==> src/rtl/bure_stage_mem.sv <==
// Memory-access stage: runs RV32I loads/stores on a req/gnt/rvalid bus and
// hands aligned, extended results (or ALU pass-through) to writeback.
module bure_stage_mem #(
    parameter int unsigned DATA_WIDTH     = 32,
    parameter int unsigned ADDR_WIDTH     = 32,
    parameter int unsigned REG_ADDR_WIDTH = 5
) (
    input  logic                      i_clk,
    input  logic                      i_rstn,
    input  logic                      i_ex_valid,
    output logic                      o_ex_ready,
    input  logic [DATA_WIDTH-1:0]     i_ex_alu_data,
    input  logic [DATA_WIDTH-1:0]     i_ex_rs2_data,
    input  logic [2:0]                i_ex_funct3,
    input  logic                      i_ex_is_load,
    input  logic                      i_ex_is_store,
    input  logic [REG_ADDR_WIDTH-1:0] i_ex_rd_addr,
    input  logic                      i_ex_rd_we,
    output logic                      o_dmem_req,
    input  logic                      i_dmem_gnt,
    output logic                      o_dmem_we,
    output logic [ADDR_WIDTH-1:0]     o_dmem_addr,
    output logic [3:0]                o_dmem_be,
    output logic [DATA_WIDTH-1:0]     o_dmem_wdata,
    input  logic                      i_dmem_rvalid,
    input  logic [DATA_WIDTH-1:0]     i_dmem_rdata,
    input  logic                      i_dmem_err,
    output logic                      o_mem_valid,
    output logic [REG_ADDR_WIDTH-1:0] o_mem_rd_addr,
    output logic [DATA_WIDTH-1:0]     o_mem_rd_data,
    output logic                      o_mem_rd_we,
    output logic                      o_mem_fault
);

    typedef enum logic [1:0] {S_IDLE, S_REQ, S_WAIT} state_t;

    state_t                      state_q, state_d;
    logic                        req_q, req_d;
    logic                        we_q, we_d;
    logic [ADDR_WIDTH-1:0]       addr_q, addr_d;
    logic [3:0]                  be_q, be_d;
    logic [DATA_WIDTH-1:0]       wdata_q, wdata_d;
    logic [1:0]                  lane_q, lane_d;
    logic [2:0]                  funct3_q, funct3_d;
    logic                        is_load_q, is_load_d;
    logic [REG_ADDR_WIDTH-1:0]   cap_rd_addr_q, cap_rd_addr_d;
    logic                        cap_rd_we_q, cap_rd_we_d;
    logic                        valid_q, valid_d;
    logic [REG_ADDR_WIDTH-1:0]   rd_addr_q, rd_addr_d;
    logic [DATA_WIDTH-1:0]       rd_data_q, rd_data_d;
    logic                        rd_we_q, rd_we_d;
    logic                        fault_q, fault_d;

    logic                        accept;
    logic                        is_mem;
    logic                        legal;
    logic                        misaligned;
    logic [1:0]                  size;
    logic [1:0]                  lane_in;
    logic [3:0]                  be_in;
    logic [DATA_WIDTH-1:0]       wdata_in;
    logic [DATA_WIDTH-1:0]       rshift;
    logic [DATA_WIDTH-1:0]       load_data;

    assign o_ex_ready = (state_q == S_IDLE);
    assign accept     = i_ex_valid & o_ex_ready;
    assign is_mem     = i_ex_is_load | i_ex_is_store;
    assign size       = i_ex_funct3[1:0];
    assign lane_in    = i_ex_alu_data[1:0];

    // Decode legality, alignment, byte lanes and replicated store data
    always_comb begin
        legal = 1'b0;
        if (i_ex_is_load && !i_ex_is_store) begin
            legal = (i_ex_funct3 == 3'd0) || (i_ex_funct3 == 3'd1) || (i_ex_funct3 == 3'd2) ||
                    (i_ex_funct3 == 3'd4) || (i_ex_funct3 == 3'd5);
        end else if (i_ex_is_store && !i_ex_is_load) begin
            legal = (i_ex_funct3 == 3'd0) || (i_ex_funct3 == 3'd1) || (i_ex_funct3 == 3'd2);
        end
        misaligned = ((size == 2'd1) && lane_in[0]) || ((size == 2'd2) && (lane_in != 2'd0));
        case (size)
            2'd0:    be_in = 4'b0001 << lane_in;
            2'd1:    be_in = 4'b0011 << lane_in;
            default: be_in = 4'b1111;
        endcase
        case (size)
            2'd0:    wdata_in = {4{i_ex_rs2_data[7:0]}};
            2'd1:    wdata_in = {2{i_ex_rs2_data[15:0]}};
            default: wdata_in = i_ex_rs2_data;
        endcase
        if (!i_ex_is_store) begin
            wdata_in = '0;
        end
    end

    // Lane select and sign/zero extension of the load response
    always_comb begin
        rshift = i_dmem_rdata >> {lane_q, 3'b000};
        case (funct3_q)
            3'd0:    load_data = {{24{rshift[7]}}, rshift[7:0]};
            3'd1:    load_data = {{16{rshift[15]}}, rshift[15:0]};
            3'd4:    load_data = {24'd0, rshift[7:0]};
            3'd5:    load_data = {16'd0, rshift[15:0]};
            default: load_data = i_dmem_rdata;
        endcase
    end

    // Next-state and register updates
    always_comb begin
        state_d       = state_q;
        req_d         = req_q;
        we_d          = we_q;
        addr_d        = addr_q;
        be_d          = be_q;
        wdata_d       = wdata_q;
        lane_d        = lane_q;
        funct3_d      = funct3_q;
        is_load_d     = is_load_q;
        cap_rd_addr_d = cap_rd_addr_q;
        cap_rd_we_d   = cap_rd_we_q;
        valid_d       = 1'b0;
        rd_addr_d     = rd_addr_q;
        rd_data_d     = rd_data_q;
        rd_we_d       = rd_we_q;
        fault_d       = fault_q;
        case (state_q)
            S_IDLE: begin
                if (accept) begin
                    if (!is_mem) begin
                        valid_d   = 1'b1;
                        rd_addr_d = i_ex_rd_addr;
                        rd_data_d = i_ex_alu_data;
                        rd_we_d   = i_ex_rd_we;
                        fault_d   = 1'b0;
                    end else if (!legal || misaligned) begin
                        valid_d   = 1'b1;
                        rd_addr_d = i_ex_rd_addr;
                        rd_data_d = '0;
                        rd_we_d   = 1'b0;
                        fault_d   = 1'b1;
                    end else begin
                        state_d       = S_REQ;
                        req_d         = 1'b1;
                        we_d          = i_ex_is_store;
                        addr_d        = ADDR_WIDTH'(i_ex_alu_data) & ~ADDR_WIDTH'(3);
                        be_d          = be_in;
                        wdata_d       = wdata_in;
                        lane_d        = lane_in;
                        funct3_d      = i_ex_funct3;
                        is_load_d     = i_ex_is_load;
                        cap_rd_addr_d = i_ex_rd_addr;
                        cap_rd_we_d   = i_ex_rd_we;
                    end
                end
            end
            S_REQ: begin
                if (i_dmem_gnt) begin
                    state_d = S_WAIT;
                    req_d   = 1'b0;
                end
            end
            S_WAIT: begin
                if (i_dmem_rvalid) begin
                    state_d   = S_IDLE;
                    valid_d   = 1'b1;
                    rd_addr_d = cap_rd_addr_q;
                    fault_d   = i_dmem_err;
                    if (is_load_q) begin
                        rd_data_d = load_data;
                        rd_we_d   = cap_rd_we_q & ~i_dmem_err;
                    end else begin
                        rd_data_d = '0;
                        rd_we_d   = 1'b0;
                    end
                end
            end
            default: state_d = S_IDLE;
        endcase
    end

    always_ff @(posedge i_clk or negedge i_rstn) begin
        if (!i_rstn) begin
            state_q       <= S_IDLE;
            req_q         <= 1'b0;
            we_q          <= 1'b0;
            addr_q        <= '0;
            be_q          <= '0;
            wdata_q       <= '0;
            lane_q        <= '0;
            funct3_q      <= '0;
            is_load_q     <= 1'b0;
            cap_rd_addr_q <= '0;
            cap_rd_we_q   <= 1'b0;
            valid_q       <= 1'b0;
            rd_addr_q     <= '0;
            rd_data_q     <= '0;
            rd_we_q       <= 1'b0;
            fault_q       <= 1'b0;
        end else begin
            state_q       <= state_d;
            req_q         <= req_d;
            we_q          <= we_d;
            addr_q        <= addr_d;
            be_q          <= be_d;
            wdata_q       <= wdata_d;
            lane_q        <= lane_d;
            funct3_q      <= funct3_d;
            is_load_q     <= is_load_d;
            cap_rd_addr_q <= cap_rd_addr_d;
            cap_rd_we_q   <= cap_rd_we_d;
            valid_q       <= valid_d;
            rd_addr_q     <= rd_addr_d;
            rd_data_q     <= rd_data_d;
            rd_we_q       <= rd_we_d;
            fault_q       <= fault_d;
        end
    end

    assign o_dmem_req    = req_q;
    assign o_dmem_we     = we_q;
    assign o_dmem_addr   = addr_q;
    assign o_dmem_be     = be_q;
    assign o_dmem_wdata  = wdata_q;
    assign o_mem_valid   = valid_q;
    assign o_mem_rd_addr = rd_addr_q;
    assign o_mem_rd_data = rd_data_q;
    assign o_mem_rd_we   = rd_we_q;
    assign o_mem_fault   = fault_q;

endmodule

==> config.mk <==
export PLATFORM = ihp-sg13g2
export DESIGN_NAME = bure_stage_mem
export DESIGN_NICKNAME = d
export VERILOG_FILES = /design/src/rtl/bure_stage_mem.sv
export SDC_FILE = /design/constraint.sdc
export NUM_CORES = 1
export LEC_CHECK = 0
export BUFFER_PORTS_ARGS = -buffer_cell sg13g2_buf_2
export CAP_MARGIN = 5
export CELL_PAD_IN_SITES_DETAIL_PLACEMENT = 0
export CELL_PAD_IN_SITES_GLOBAL_PLACEMENT = 2
export CORE_MARGIN = 22
export CORE_UTILIZATION = 36
export DETAILED_ROUTE_END_ITERATION = 7
export HOLD_SLACK_MARGIN = 0.03
export PLACE_DENSITY_LB_ADDON = 0.1
export SETUP_SLACK_MARGIN = 0.02
export SYNTH_ARGS = -nofsm -noshare
export SYNTH_HDL_FRONTEND = slang
export SYNTH_SLANG_ARGS = --single-unit
export TNS_END_PERCENT = 100
==> constraint.sdc <==
create_clock -name i_clk -period 3.4 [get_ports i_clk]
set_clock_uncertainty 0.2 [all_clocks]
set_input_delay 0.17 -clock i_clk [delete_from_list [all_inputs] [get_ports i_clk]]
set_output_delay 0.17 -clock i_clk [all_outputs]
set_load 0.1 [all_outputs]
## After elaboration in Yosys (flattened, before gate mapping)

Cells that the tools add are included.

- Register bits: 122
- Bits of input ports: 113
- Output and inout port bits: 111
- Logic and storage cells: 109

- Equal/unequal tests: 17
- Shifts and indexed selects: 3
- Mux-type cells: 44
- Bitwise gates (word level): 5
- Reduce and logical (&&, ||, !) cells: 24

Operator list:

| cell | count |
|---|---|
| $mux 32 | 6 |
| $pmux 32 s2 | 2 |
| $pmux 32 s4 | 1 |
| $shr 32x5->16 | 1 |
| $mux 5 | 4 |
| $mux 1 | 19 |
| $eq 3x3->1 const B | 4 |
| $mux 2 | 5 |
| $pmux 5 s2 | 1 |
| $reduce_and 5->1 | 2 |
| $pmux 1 s2 | 4 |
| $pmux 4 s2 | 1 |
| $reduce_and 4->1 | 2 |
| $eq 3x1->1 const B | 2 |
| $logic_not 3->1 | 2 |
| $logic_or 1x1->1 | 6 |
| $ne 2x2->1 const B | 3 |
| $pmux 2 s3 | 1 |
| $reduce_bool 2->1 | 3 |
| $eq 2x1->1 const B | 2 |
| $eq 2x2->1 const B | 2 |
| $logic_and 1x1->1 | 4 |
| $logic_not 2->1 | 2 |
| $ne 2x1->1 const B | 2 |
| 8 further kinds | 12 |

## Depth between registers and ports, before layout

Gate-level depths: netlist of the first run.

- Depth in word-level cells: 12
- Depth in mapped cells: 11

## Worst setup path after synthesis of the first run

Ideal clock, no wire load.

- Kind: reg2reg
- Start: register state_q[0]
- End: register fault_q, in the netlist o_mem_fault
- Setup time: 126 ps
- Arrival: 1762 ps
- Data required time: 3074 ps
- Path slack: 1312 ps
- Stages on the path, launching flop included: 12
- Period minus slack after synthesis: 2088 ps
- Path through: dfrbpq_1 -> buf_2 -> nor2_1 -> and2_1 -> buf_2 -> a22oi_1 -> buf_1 -> and2_1 -> buf_8 -> inv_8 -> buf_16 -> mux2_1

- Cells in the longest elaborated chain, start to end: 4
- Elaborated cells between the ends (all ways): 9
- Those cells by class: 4 x eq/ne; 1 x mux; 1 x bitwise; 3 x reduce/logical

RTL lines:

| item | line | text |
|---|---|---|
| start: declaration | 37 | `state_t state_q, state_d;` |
| start signal: assignment | 200 | `state_q <= state_d;` |
| $logic_not 2->1 (*) | 65 | `assign o_ex_ready = (state_q == S_IDLE);` |
| named net o_ex_ready | 11 | `output logic o_ex_ready,` |
| $and 1x1->1 | 66 | `assign accept = i_ex_valid & o_ex_ready;` |
| $ne 2x1->1 (no source line) | n/a |  |
| $reduce_and 4->1 (no source line) | n/a |  |
| end signal: assignment | 215 | `fault_q <= fault_d;` |
| end: declaration | 52 | `logic fault_q, fault_d;` |

Mark *: on every way through the listed nets, which the timed path passes. The rest lies on a longest branch.
A chain may end at the register's enable or synchronous reset.

## Final worst setup path of the first run

- Start: input i_ex_alu_data[0]
- End: register addr_q[19], in the netlist o_dmem_addr[19]

- Cells in the longest elaborated chain, start to end: 6
- Elaborated cells between the ends (all ways): 7
- Those cells by class: 1 x bitwise; 6 x reduce/logical

RTL lines:

| item | line | text |
|---|---|---|
| start: declaration | 12 | `input logic [DATA_WIDTH-1:0] i_ex_alu_data,` |
| $reduce_bool 2->1 | 80 | `misaligned = ((size == 2'd1) && lane_in[0]) \|\| ((size == 2'd2) && (lane_in != 2'd0));` |
| $logic_and 1x1->1 | 80 |  |
| $logic_or 1x1->1 (*) | 80 |  |
| $logic_or 1x1->1 (*) | 135 | `end else if (!legal \|\| misaligned) begin` |
| $not 1->1 (no source line) (*) | n/a |  |
| $reduce_and 4->1 (no source line) (*) | n/a |  |
| end signal: assignment | 203 | `addr_q <= addr_d;` |
| end: declaration | 40 | `logic [ADDR_WIDTH-1:0] addr_q, addr_d;` |

Mark *: on every way between the ends. The rest lies on a longest branch, timed or not.

==> results.md, run 1 <==
* Total via count after detailed routing at 5,789
* Hold_ws at 0.0690 ns
* Later-pin clock latency in the skew report at 0.37 ns
* Nets at 1,138
* Count of synthesis-stage warnings from yosys at 1
* Actual transition at the worst max-transition pin at 0.487 ns
* Metal3 routed WL at 15,100 um
* Total routed wirelength at 32,900 um
* Count of final max-slew check failures at 0
* Total length of routed Metal4 wires at 459 um
* Post-detail-place hpwl at 25,800 um
* Capture endpoint of the worst hold path: o_mem_rd_data[29]$_DFFE_PN0P_
* Switching power share of the total at 33.6%
* Starting DRC count in detailed routing at 197
* Maximum net fanout on the critical path at 8
* Leakage at 1010 nW
* Global Route Usage Sum at 8.98%
* Synth Area per Inst at 18.5 um^2
* Longest individual stage delay on the worst path at 0.37 ns
* Status: finished, violations left
* Flip-flop and latch count after synthesis at 122
* Initial antenna violation count at 0
* Proportion of layout cells with a drive suffix above 1 at 26.4%
* # Post-CTS Setup Buffers at 0
* Drt first pass iters at 4
* Cells along the critical path: dlygate4sd3_1, buf_2, or3_1, a221oi_1, nand3_1, buf_1, buf_2, buf_1, mux2_1
* Worst voltage drop across the vdd grid at 8.94 mV
* Count of nets left with antenna violations after detail routing at 0
* Kind of path behind the tightest hold check: input port to register
* Launch instance of the worst register-to-register path: lane_q[0]$_DFFE_PN0P_
* Clock tree root buffer cell: sg13g2_buf_8
* WP data arrival at 2.10 ns
* Routed length on Metal2 at 17,300 um
* DR WL/cell at 32.0 um
* Required arrival time at the worst endpoint at 3.45 ns
* Fraction of the cycle the final worst path needs at 60.5%
* Endpoint of the worst-slack reg-to-reg timing path: o_mem_rd_data[0]$_DFFE_PN0P_
* Number of cell rows at 46
* Initial cell density of the core at 36.6%
* Vias per Instance at 5.63
* Synth unique cells at 29
* First-pass GRT wire length at 48,600 um
* Number of global-route vias before repair at 6,424
* Worst-case headroom to the max-slew limit at 80.6%
* Crit path time final at 2.06 ns
* Critical path capture point type: register
* Share of the synthesized area in the top cell type at 53.3%
* Total power per unit cell area at 396 mW/mm^2
* Violations in the final reports: max-fanout violations
* Die width at 220 um
* Power share of the clock group at 29.5%
* Count of inserted antenna diode cells at 0
* Summed negative setup slack over all endpoints at 0 ns
* Hold violation total from the final report at 0
* Share of total power in combinational logic at 31.7%
* RePlAce Congestion at 0.574
* Clock tree from TritonCTS: done
* Drt drc at 0
* Hold Crit Depth at 4
* Yosys top cell by area: sg13g2_dfrbpq_1
* Floorplan die height at 220 um
* CTS sink count at 122
* Clock-pin slew reported for the worst setup and hold paths after clock tree synthesis at 0.02 ns
* Unrepaired setup endpoints after global routing: false
* Layout overhead on the synthesized area at 50.0%
* Start point of the worst hold path: i_dmem_rvalid
* Sequential fraction of the synthesis area at 53.3%
* Number of top-level pins at 224
* Type of the worst setup path: input port to register
* Max frequency at 486 MHz
* Top post-synthesis cells by area: sg13g2_dfrbpq_1 (53%), sg13g2_mux2_1 (15%), sg13g2_o21ai_1 (5.5%)
* Flop-to-flop setup slack at 1.45 ns
* Largest net degree at the start of global routing at 17
* Switching power at 2.24 mW
* Sequential fraction of design power at 38.8%
* Number of setup violations in the final report at 0
* Clock buffer count from CTS at 49
* Grt total ovfl at 0
* Clock Tree Buf Depth at 3
* CP max-delay cell: sg13g2_dlygate4sd3_1
* Count of max-cap constraint violations at 0
* H-tree lvl count at 5
* Number of well taps at 0
* Gate count after technology mapping at 607
* Max-fanout violation count at 1
* Placeable core region at 0.0306 mm^2
* Internal power at 4.42 mW
* Cell area after synthesis at 0.0112 mm^2
* CP Launch Type: input port
* Area of the die at 0.0486 mm^2
* Number of input and output port buffers inserted at 221
* Reg2Reg Depth at 7
cells in the final DEF, fill, tap and decap left out, types with 9 or more instances in the layout:
| cell | n |
|---|---|
| sg13g2_a22oi_1 | 37 |
| sg13g2_buf_2 | 222 |
| sg13g2_inv_1 | 17 |
| sg13g2_and2_1 | 14 |
| sg13g2_dfrbpq_1 | 122 |
| sg13g2_nor2b_1 | 18 |
| sg13g2_nand3_1 | 38 |
| sg13g2_buf_16 | 16 |
| sg13g2_nor2_1 | 10 |
| sg13g2_o21ai_1 | 68 |
| sg13g2_a21oi_1 | 21 |
| sg13g2_buf_8 | 33 |
| sg13g2_nand2_1 | 80 |
| sg13g2_buf_1 | 75 |
| sg13g2_nand2b_1 | 9 |
| sg13g2_dlygate4sd3_1 | 126 |
| sg13g2_mux2_1 | 95 |
cell families after synthesis:
logic type / after synthesis / share of synthesized area (%)
xor gates and xnor gates: 2 / 0.259
buffers and inverters: 69 / 5.60
DFF: 122 / 53.3
AOI/OAI and AO/OA: 133 / 11.7
muxes: 95 / 15.4
and+or+nand+nor: 185 / 13.7
other: 1 / 0.0647
state kept, by name, indices dropped and copies added, names as in the netlist:
signal,flops
o_dmem_addr,30
lane_q,2
o_mem_fault,1
o_dmem_wdata,32
state_q,2
o_dmem_req,1
o_mem_rd_addr,5
o_dmem_we,1
o_mem_valid,1
o_mem_rd_data,32
o_mem_rd_we,1
is_load_q,1
cap_rd_addr_q,5
o_dmem_be,4
funct3_q,3
cap_rd_we_q,1
power by group through the flow:
stage                     Sequential [mW]  Combinational [mW]  Clock (mW)
after floorplan                      3.64               0.501           0
after global placement               2.59                2.01           0
after detailed placement             2.59                2.02           0
after CTS                            2.58                2.12        1.99
after global routing                 2.61                2.21        2.07
final                                2.58                2.11        1.96
synth_stat cells:
master	n
sg13g2_a21oi_1	21
sg13g2_a221oi_1	6
sg13g2_a22oi_1	37
sg13g2_and3_1	2
sg13g2_nand4_1	2
sg13g2_nor2b_1	18
sg13g2_nor3_1	2
sg13g2_nor4_1	1
sg13g2_buf_2	20
sg13g2_buf_1	30
sg13g2_inv_8	1
sg13g2_buf_8	2
sg13g2_and2_1	14
sg13g2_xnor2_1	2
sg13g2_tielo	1
sg13g2_nand3_1	38
sg13g2_inv_1	11
sg13g2_or3_1	2
sg13g2_or2_1	6
sg13g2_buf_16	1
sg13g2_a21o_1	1
sg13g2_mux2_1	95
sg13g2_nand3b_1	1
sg13g2_nor2_1	10
sg13g2_o21ai_1	68
sg13g2_buf_4	4
sg13g2_nand2_1	80
sg13g2_dfrbpq_1	122
sg13g2_nand2b_1	9
how the worst max path moves through the flow:
| stage | start | to | slack (ns) | cells after the start |
|---|---|---|---|---|
| 4_1_cts | i_ex_alu_data[0] | o_dmem_addr[19]$_DFFE_PN0P_ | 1.39 | 9 |
| 3_5_place_dp | i_ex_alu_data[0] | o_dmem_addr[19]$_DFFE_PN0P_ | 1.38 | 8 |
| 6_report | i_ex_alu_data[0] | o_dmem_addr[19]$_DFFE_PN0P_ | 1.34 | 9 |
| 3_3_place_gp | i_ex_alu_data[0] | o_dmem_addr[26]$_DFFE_PN0P_ | 1.44 | 8 |
| 2_1_floorplan | state_q[0]$_DFFE_PN0P_ | o_mem_fault$_DFFE_PN0P_ | 1.31 | 11 |
| 5_1_grt | i_ex_alu_data[0] | o_dmem_addr[19]$_DFFE_PN0P_ | 1.24 | 9 |
critical path: cells and delay by family:
kind,cells,cell delay (ns)
buffers and inverters,5,1.08
muxes,1,0.19
and+or+nand+nor,2,0.47
AOI/OAI and AO/OA,1,0.18
what timing repair did:
action,in CTS,in global routing
resized for setup,0,0
hold endpoints to repair,126,0
hold buffers,126,0
layer usage:
metal | global-route usage, % | up-vias | part of all wire, %
Metal1 | - | 3063 | -
Metal2 | 21.7 | 2668 | 53
Metal3 | 14.9 | 58 | 46
Metal4 | 0.0824 | 0 | 1.4
Metal5 | 0 | - | 0
metrics by stage:
| step | setup slack, ns | area [um^2] | utilization (%) | std cells | power (mW) |
|---|---|---|---|---|---|
| after floorplan | 1.31 | 11200 | - | 608 | 4.14 |
| after global placement | 1.44 | 13200 | 43.2 | 848 | 4.60 |
| after detailed placement | 1.38 | 13200 | 43.2 | 848 | 4.62 |
| after CTS | 1.39 | 16800 | 54.9 | 1029 | 6.69 |
| after global routing | 1.24 | 16800 | 54.9 | 1029 | 6.90 |
| final | 1.34 | 16800 | 54.9 | 1029 | 6.66 |
cell type report:
cell class / count / area, um^2
inverter: 12 / 78.0
clock buffer: 49 / 1500
sequential: 122 / 5980
timing repair buffer: 423 / 4620
tie: 2 / 14.5
clock inverter: 6 / 32.7
multi-input combinational: 415 / 4600
fill: 1680 / 13800
Note: power is estimated with default switching activity, not from simulation.
==> run 2, diff against run 1 <==
Settings changed: CORE_UTILIZATION 36 to 34.
Clock period 3.4 ns to 2.1 ns, I/O delays scaled along.
==> results.md, run 2 (synthesis results as in run 1) <==
* Global Route Metal2 Usage at 21.0%
* Actual transition at the worst max-transition pin at 0.498 ns
* Critical path capture point type: register
* Starting DRC count in detailed routing at 235
* CP Launch Type: register
* Total power per unit cell area at 633 mW/mm^2
* GR Metal3 Demand/Resource at 15.2%
* Floorplan die height at 226 um
* DR WL/cell at 32.5 um
* Count of final max-slew check failures at 0
* Grt total ovfl at 0
* GRT Metal4 Usage at 0%
* Max frequency at 510 MHz
* Flop-to-flop setup slack at 0.14 ns
* Clock tree root buffer cell: sg13g2_buf_8
* Worst voltage drop across the vdd grid at 7.42 mV
* Maximum net fanout on the critical path at 7
* First-pass GRT wire length at 50,400 um
* Leakage at 1100 nW
* Worst-case headroom to the max-slew limit at 80.1%
* Vias per Instance at 5.72
* Hold Crit Depth at 4
* Number of setup violations in the final report at 0
* Place WS at 0.311 ns
* Hold violation total from the final report at 0
* Endpoint of the worst-slack reg-to-reg timing path: o_mem_rd_data[24]$_DFFE_PN0P_
* Kind of path behind the tightest hold check: input port to register
* Count of max-cap constraint violations at 0
* Count of nets left with antenna violations after detail routing at 0
* Total via count after detailed routing at 5,960
* Number of global-route vias before repair at 6,645
* Largest net degree at the start of global routing at 17
* Violations in the final reports: max-fanout violations
* Setup slack of the critical path after layout at 0.140 ns
* Hold_ws at 0.0141 ns
* Launch instance of the worst register-to-register path: state_q[1]$_DFFE_PN0P_
* Number of cell rows at 47
* Required arrival time at the worst endpoint at 2.15 ns
* Crit path time final at 1.96 ns
* Later-pin clock latency in the skew report at 0.36 ns
* Type of the worst setup path: register to register
* Proportion of layout cells with a drive suffix above 1 at 27.0%
* Commonest non-fill, non-tap cell in the layout: sg13g2_buf_2
* Area of the die at 0.0509 mm^2
* Unrepaired setup endpoints after global routing: false
* Placeable core region at 0.0322 mm^2
* Clock-pin slew reported for the worst setup and hold paths after clock tree synthesis at 0.02 ns
* Global Route Usage Sum at 8.89%
* Layout overhead on the synthesized area at 51.7%
* Die width at 226 um
* Number of input and output port buffers inserted at 221
* Number of well taps at 0
* Clock Tree Buf Depth at 3
* Global route hottest layer: Metal2
* Most frequent cells in the layout: sg13g2_buf_2 (227), sg13g2_dlygate4sd3_1 (134), sg13g2_dfrbpq_1 (122)
* Status: finished, violations left
* RePlAce Congestion at 0.592
* Nets at 1,151
* Summed negative setup slack over all endpoints at 0 ns
* Initial antenna violation count at 0
* Clock tree from TritonCTS: done
* Reg2Reg Depth at 7
* Drt first pass iters at 4
* Initial cell density of the core at 34.8%
* Start point of the worst hold path: i_dmem_rvalid
* Capture endpoint of the worst hold path: o_mem_rd_data[19]$_DFFE_PN0P_
* WP data arrival at 2.01 ns
* CTS sink count at 122
* Total routed wirelength at 33,900 um
* Post-detail-place hpwl at 26,700 um
* Count of inserted antenna diode cells at 0
* Clock buffer count from CTS at 49
* Number of top-level pins at 224
* Drt drc at 0
* H-tree lvl count at 5
* Max-fanout violation count at 1
* Fraction of the cycle the final worst path needs at 93.4%
-- run 2: cell type report --
type	instances	area (um^2)
clock inverters	6	32.7
clock buffers	49	1500
flip-flops and latches	122	5980
inverters	12	78.0
tie cells	2	14.5
fillers	1825	15200
multi-input cells	415	4610
repair buffers	436	4800
-- run 2: power by group --
group | switching [mW] | total (mW) | internal, mW
logic | 2.48 | 3.44 | 0.956
clock network | 0.895 | 3.16 | 2.26
registers | 0.230 | 4.18 | 3.95
-- run 2: through the flow --
step	util [%]	area, um^2	power (mW)	cells
finish	52.8	17000	10.8	1042
global route	52.8	17000	11.2	1042
CTS	52.8	17000	10.8	1042
detailed placement	41.2	13300	7.48	853
global placement	41.2	13300	7.46	853
floorplan	-	11200	6.70	608
-- run 2: worst max path at each step --
| stage | from | end | slack, ns | cells after the start |
|---|---|---|---|---|
| final | state_q[1]$_DFFE_PN0P_ | o_mem_rd_data[24]$_DFFE_PN0P_ | 0.14 | 7 |
| after global routing | i_ex_alu_data[0] | o_mem_rd_data[28]$_DFFE_PN0P_ | 0.02 | 10 |
| after CTS | state_q[1]$_DFFE_PN0P_ | o_mem_rd_data[24]$_DFFE_PN0P_ | 0.03 | 7 |
| after detailed placement | i_ex_alu_data[0] | o_mem_rd_addr[3]$_DFFE_PN0P_ | 0.31 | 8 |
| after global placement | i_ex_alu_data[0] | o_mem_rd_addr[4]$_DFFE_PN0P_ | 0.36 | 8 |
| after floorplan | state_q[0]$_DFFE_PN0P_ | o_mem_fault$_DFFE_PN0P_ | 0.35 | 11 |
-- run 2: what timing repair did --
action / 4_1_cts / 5_1_grt
resized for setup: 0 / 5
hold buffers: 134 / 0
endpoints found under the setup margin: 0 / 6
setup buffers: 0 / 0
endpoints found under the hold margin: 134 / 0
-- run 2: per-layer routing --
layer / vias to the layer above / wire length, um
Metal1: 3091 / -
Metal2: 2801 / 17300
Metal3: 68 / 16200
Metal4: 0 / 448
Metal5: - / 0
-- run 2: worst max-delay path, stage by stage (launching register included) --
cell and delay [ns]:
sg13g2_dfrbpq_1 0.22, sg13g2_nor2b_2 0.18, sg13g2_and3_1 0.16, sg13g2_and2_2 0.16, sg13g2_a22oi_1 0.08, sg13g2_dlygate4sd3_1 0.41
sg13g2_nand3_1 0.04, sg13g2_dlygate4sd3_1 0.39
==> run 3, diff against run 2 <==
Settings changed: CORE_MARGIN 22 to 24.
==> results.md, run 3 (synthesis results as in run 1) <==
* Status: finished, violations left
* Violations in the final reports: max-fanout violations
* Required arrival time at the worst endpoint at 2.14 ns
* CTS sink count at 122
* Starting DRC count in detailed routing at 250
* Actual transition at the worst max-transition pin at 0.477 ns
* Floorplan die height at 230 um
* Max frequency at 512 MHz
* Number of well taps at 0
* Proportion of layout cells with a drive suffix above 1 at 26.6%
* Type of the worst setup path: input port to register
* Count of max-cap constraint violations at 0
* Nets at 1,145
* Initial antenna violation count at 0
* Worst-case headroom to the max-slew limit at 81.0%
* Total power per unit cell area at 639 mW/mm^2
* Hold violation total from the final report at 0
* Worst voltage drop across the vdd grid at 14.3 mV
* Number of top-level pins at 224
* Switching power at 3.64 mW
* Clock tree root buffer cell: sg13g2_buf_8
* Number of cell rows at 47
* Total via count after detailed routing at 5,963
* Grt total ovfl at 0
* Area of the die at 0.0527 mm^2
* Number of non-filler instances in the completed layout at 1,036
* Most frequent cell on the critical path: sg13g2_buf_1
* H-tree lvl count at 5
* # Post-CTS Setup Buffers at 0
* Layout overhead on the synthesized area at 50.7%
* Final design area excluding fillers at 0.0169 mm^2
* First-pass GRT wire length at 49,800 um
* Number of input and output port buffers inserted at 221
* Drt drc at 0
* Sequential fraction of design power at 38.7%
* Count of final max-slew check failures at 0
* Switching power share of the total at 33.7%
* Global Route Usage Sum at 8.59%
* Count of inserted antenna diode cells at 0
* Leakage at 1100 nW
* Fraction of the cycle the final worst path needs at 93.0%
* Count of nets left with antenna violations after detail routing at 0
* Crit path max-delay family: buffers and inverters
* Number of inserted filler cells in the final layout at 1,823
* Later-pin clock latency in the skew report at 0.37 ns
* Area of placed instances at 0.0133 mm^2
* Die width at 230 um
* Number of global-route vias before repair at 6,532
* Unrepaired setup endpoints after global routing: false
* Longest individual stage delay on the worst path at 0.39 ns
* Total routed wirelength at 34,500 um
* Max-fanout violation count at 1
* Power share of the clock group at 29.4%
* Internal power at 7.16 mW
* Drt first pass iters at 5
* Commonest non-fill, non-tap cell in the layout: sg13g2_buf_2
* Initial cell density of the core at 34.8%
* Vias per Instance at 5.76
* Summed negative setup slack over all endpoints at 0 ns
* Worst setup startpoint: i_ex_funct3[1]
* Maximum net fanout on the critical path at 8
* Clock tree from TritonCTS: done
* Crit path time final at 1.95 ns
* CP Launch Type: input port
* Hold_ws at 0.0791 ns
* Post-detail-place hpwl at 27,300 um
* CP Buf/Inv Count at 7
* Number of setup violations in the final report at 0
* CP max-delay cell: sg13g2_dlygate4sd3_1
* Clock-pin slew reported for the worst setup and hold paths after clock tree synthesis at 0.02 ns
* Start point of the worst hold path: o_dmem_wdata[8]$_DFFE_PN0P_
* Most frequent cells in the layout: sg13g2_buf_2 (223), sg13g2_dlygate4sd3_1 (127), sg13g2_dfrbpq_1 (122)
* Clock Tree Buf Depth at 3
* Critical path capture point type: register
* WP data arrival at 1.99 ns
* Post-Place Cells at 854
* Largest net degree at the start of global routing at 17
* Placeable core region at 0.0322 mm^2
* RePlAce Congestion at 0.566
* Launch instance of the worst register-to-register path: lane_q[1]$_DFFE_PN0P_
* Clock buffer count from CTS at 49
* Kind of path behind the tightest hold check: register to register
* Share of total power in combinational logic at 31.8%
* DR WL/cell at 33.3 um
* Cells along the critical path: dlygate4sd3_1, buf_2, buf_1, buf_1, buf_1, buf_1, nand2_1, o21ai_1, dlygate4sd3_1, nand2_1, o21ai_1
## run 3: final timing paths
check	cells past startpoint	to	slack, ns
hold / removal	2	o_dmem_wdata[8]$_DFFE_PN0P_	0.08
setup reg to reg	6	o_mem_rd_data[31]$_DFFE_PN0P_	0.25
min in group asynchronous	2	o_mem_rd_data[2]$_DFFE_PN0P_	0.16
hold reg to reg	2	o_dmem_wdata[8]$_DFFE_PN0P_	0.08
setup / recovery	11	o_dmem_wdata[30]$_DFFE_PN0P_	0.15
max in group asynchronous	5	o_mem_rd_data[31]$_DFFE_PN0P_	0.89
## run 3: metrics by stage
step	utilization, %	total power, mW	setup slack (ns)
5_1_grt	52.4	11.2	0.0284
6_report	52.4	10.8	0.147
4_1_cts	52.4	10.8	0.116
2_1_floorplan	-	6.70	0.350
3_3_place_gp	41.2	7.46	0.325
3_5_place_dp	41.2	7.49	0.271
## run 3: power by group through the flow
stage	Combinational [mW]	Sequential, mW	Clock [mW]
after detailed placement	3.29	4.21	0
final	3.44	4.19	3.18
after floorplan	0.812	5.89	0
after CTS	3.46	4.19	3.20
after global routing	3.60	4.24	3.33
after global placement	3.27	4.20	0
## run 3: tightest hold or removal path: cells and delay by family (launching register included)
kind             cells  cell delay, ns
flip-flops           1            0.17
AND/OR/NAND/NOR      1            0.04
AO/OA/AOI/OAI        1            0.04
## run 3: metal layers
layer / global-route usage [%] / wire [um]
Metal5: 0 / 0
Metal4: 0 / 474
Metal3: 14.3 / 16000
Metal2: 20.7 / 18000
## run 3: area by class of cell
type / count / area (um^2) / area share, %
flip-flops and latches: 122 / 5980 / 35.4
repair buffers: 430 / 4680 / 27.7
multi-input cells: 415 / 4610 / 27.3
clock buffers: 49 / 1500 / 8.90
inverters: 12 / 78.0 / 0.462
clock inverters: 6 / 32.7 / 0.193
tie cells: 2 / 14.5 / 0.0859
## run 3: timing repair
action,in CTS,in global routing
endpoints found under the hold margin,131,0
hold buffers,127,0
endpoints found under the setup margin,0,1
resized for setup,0,1
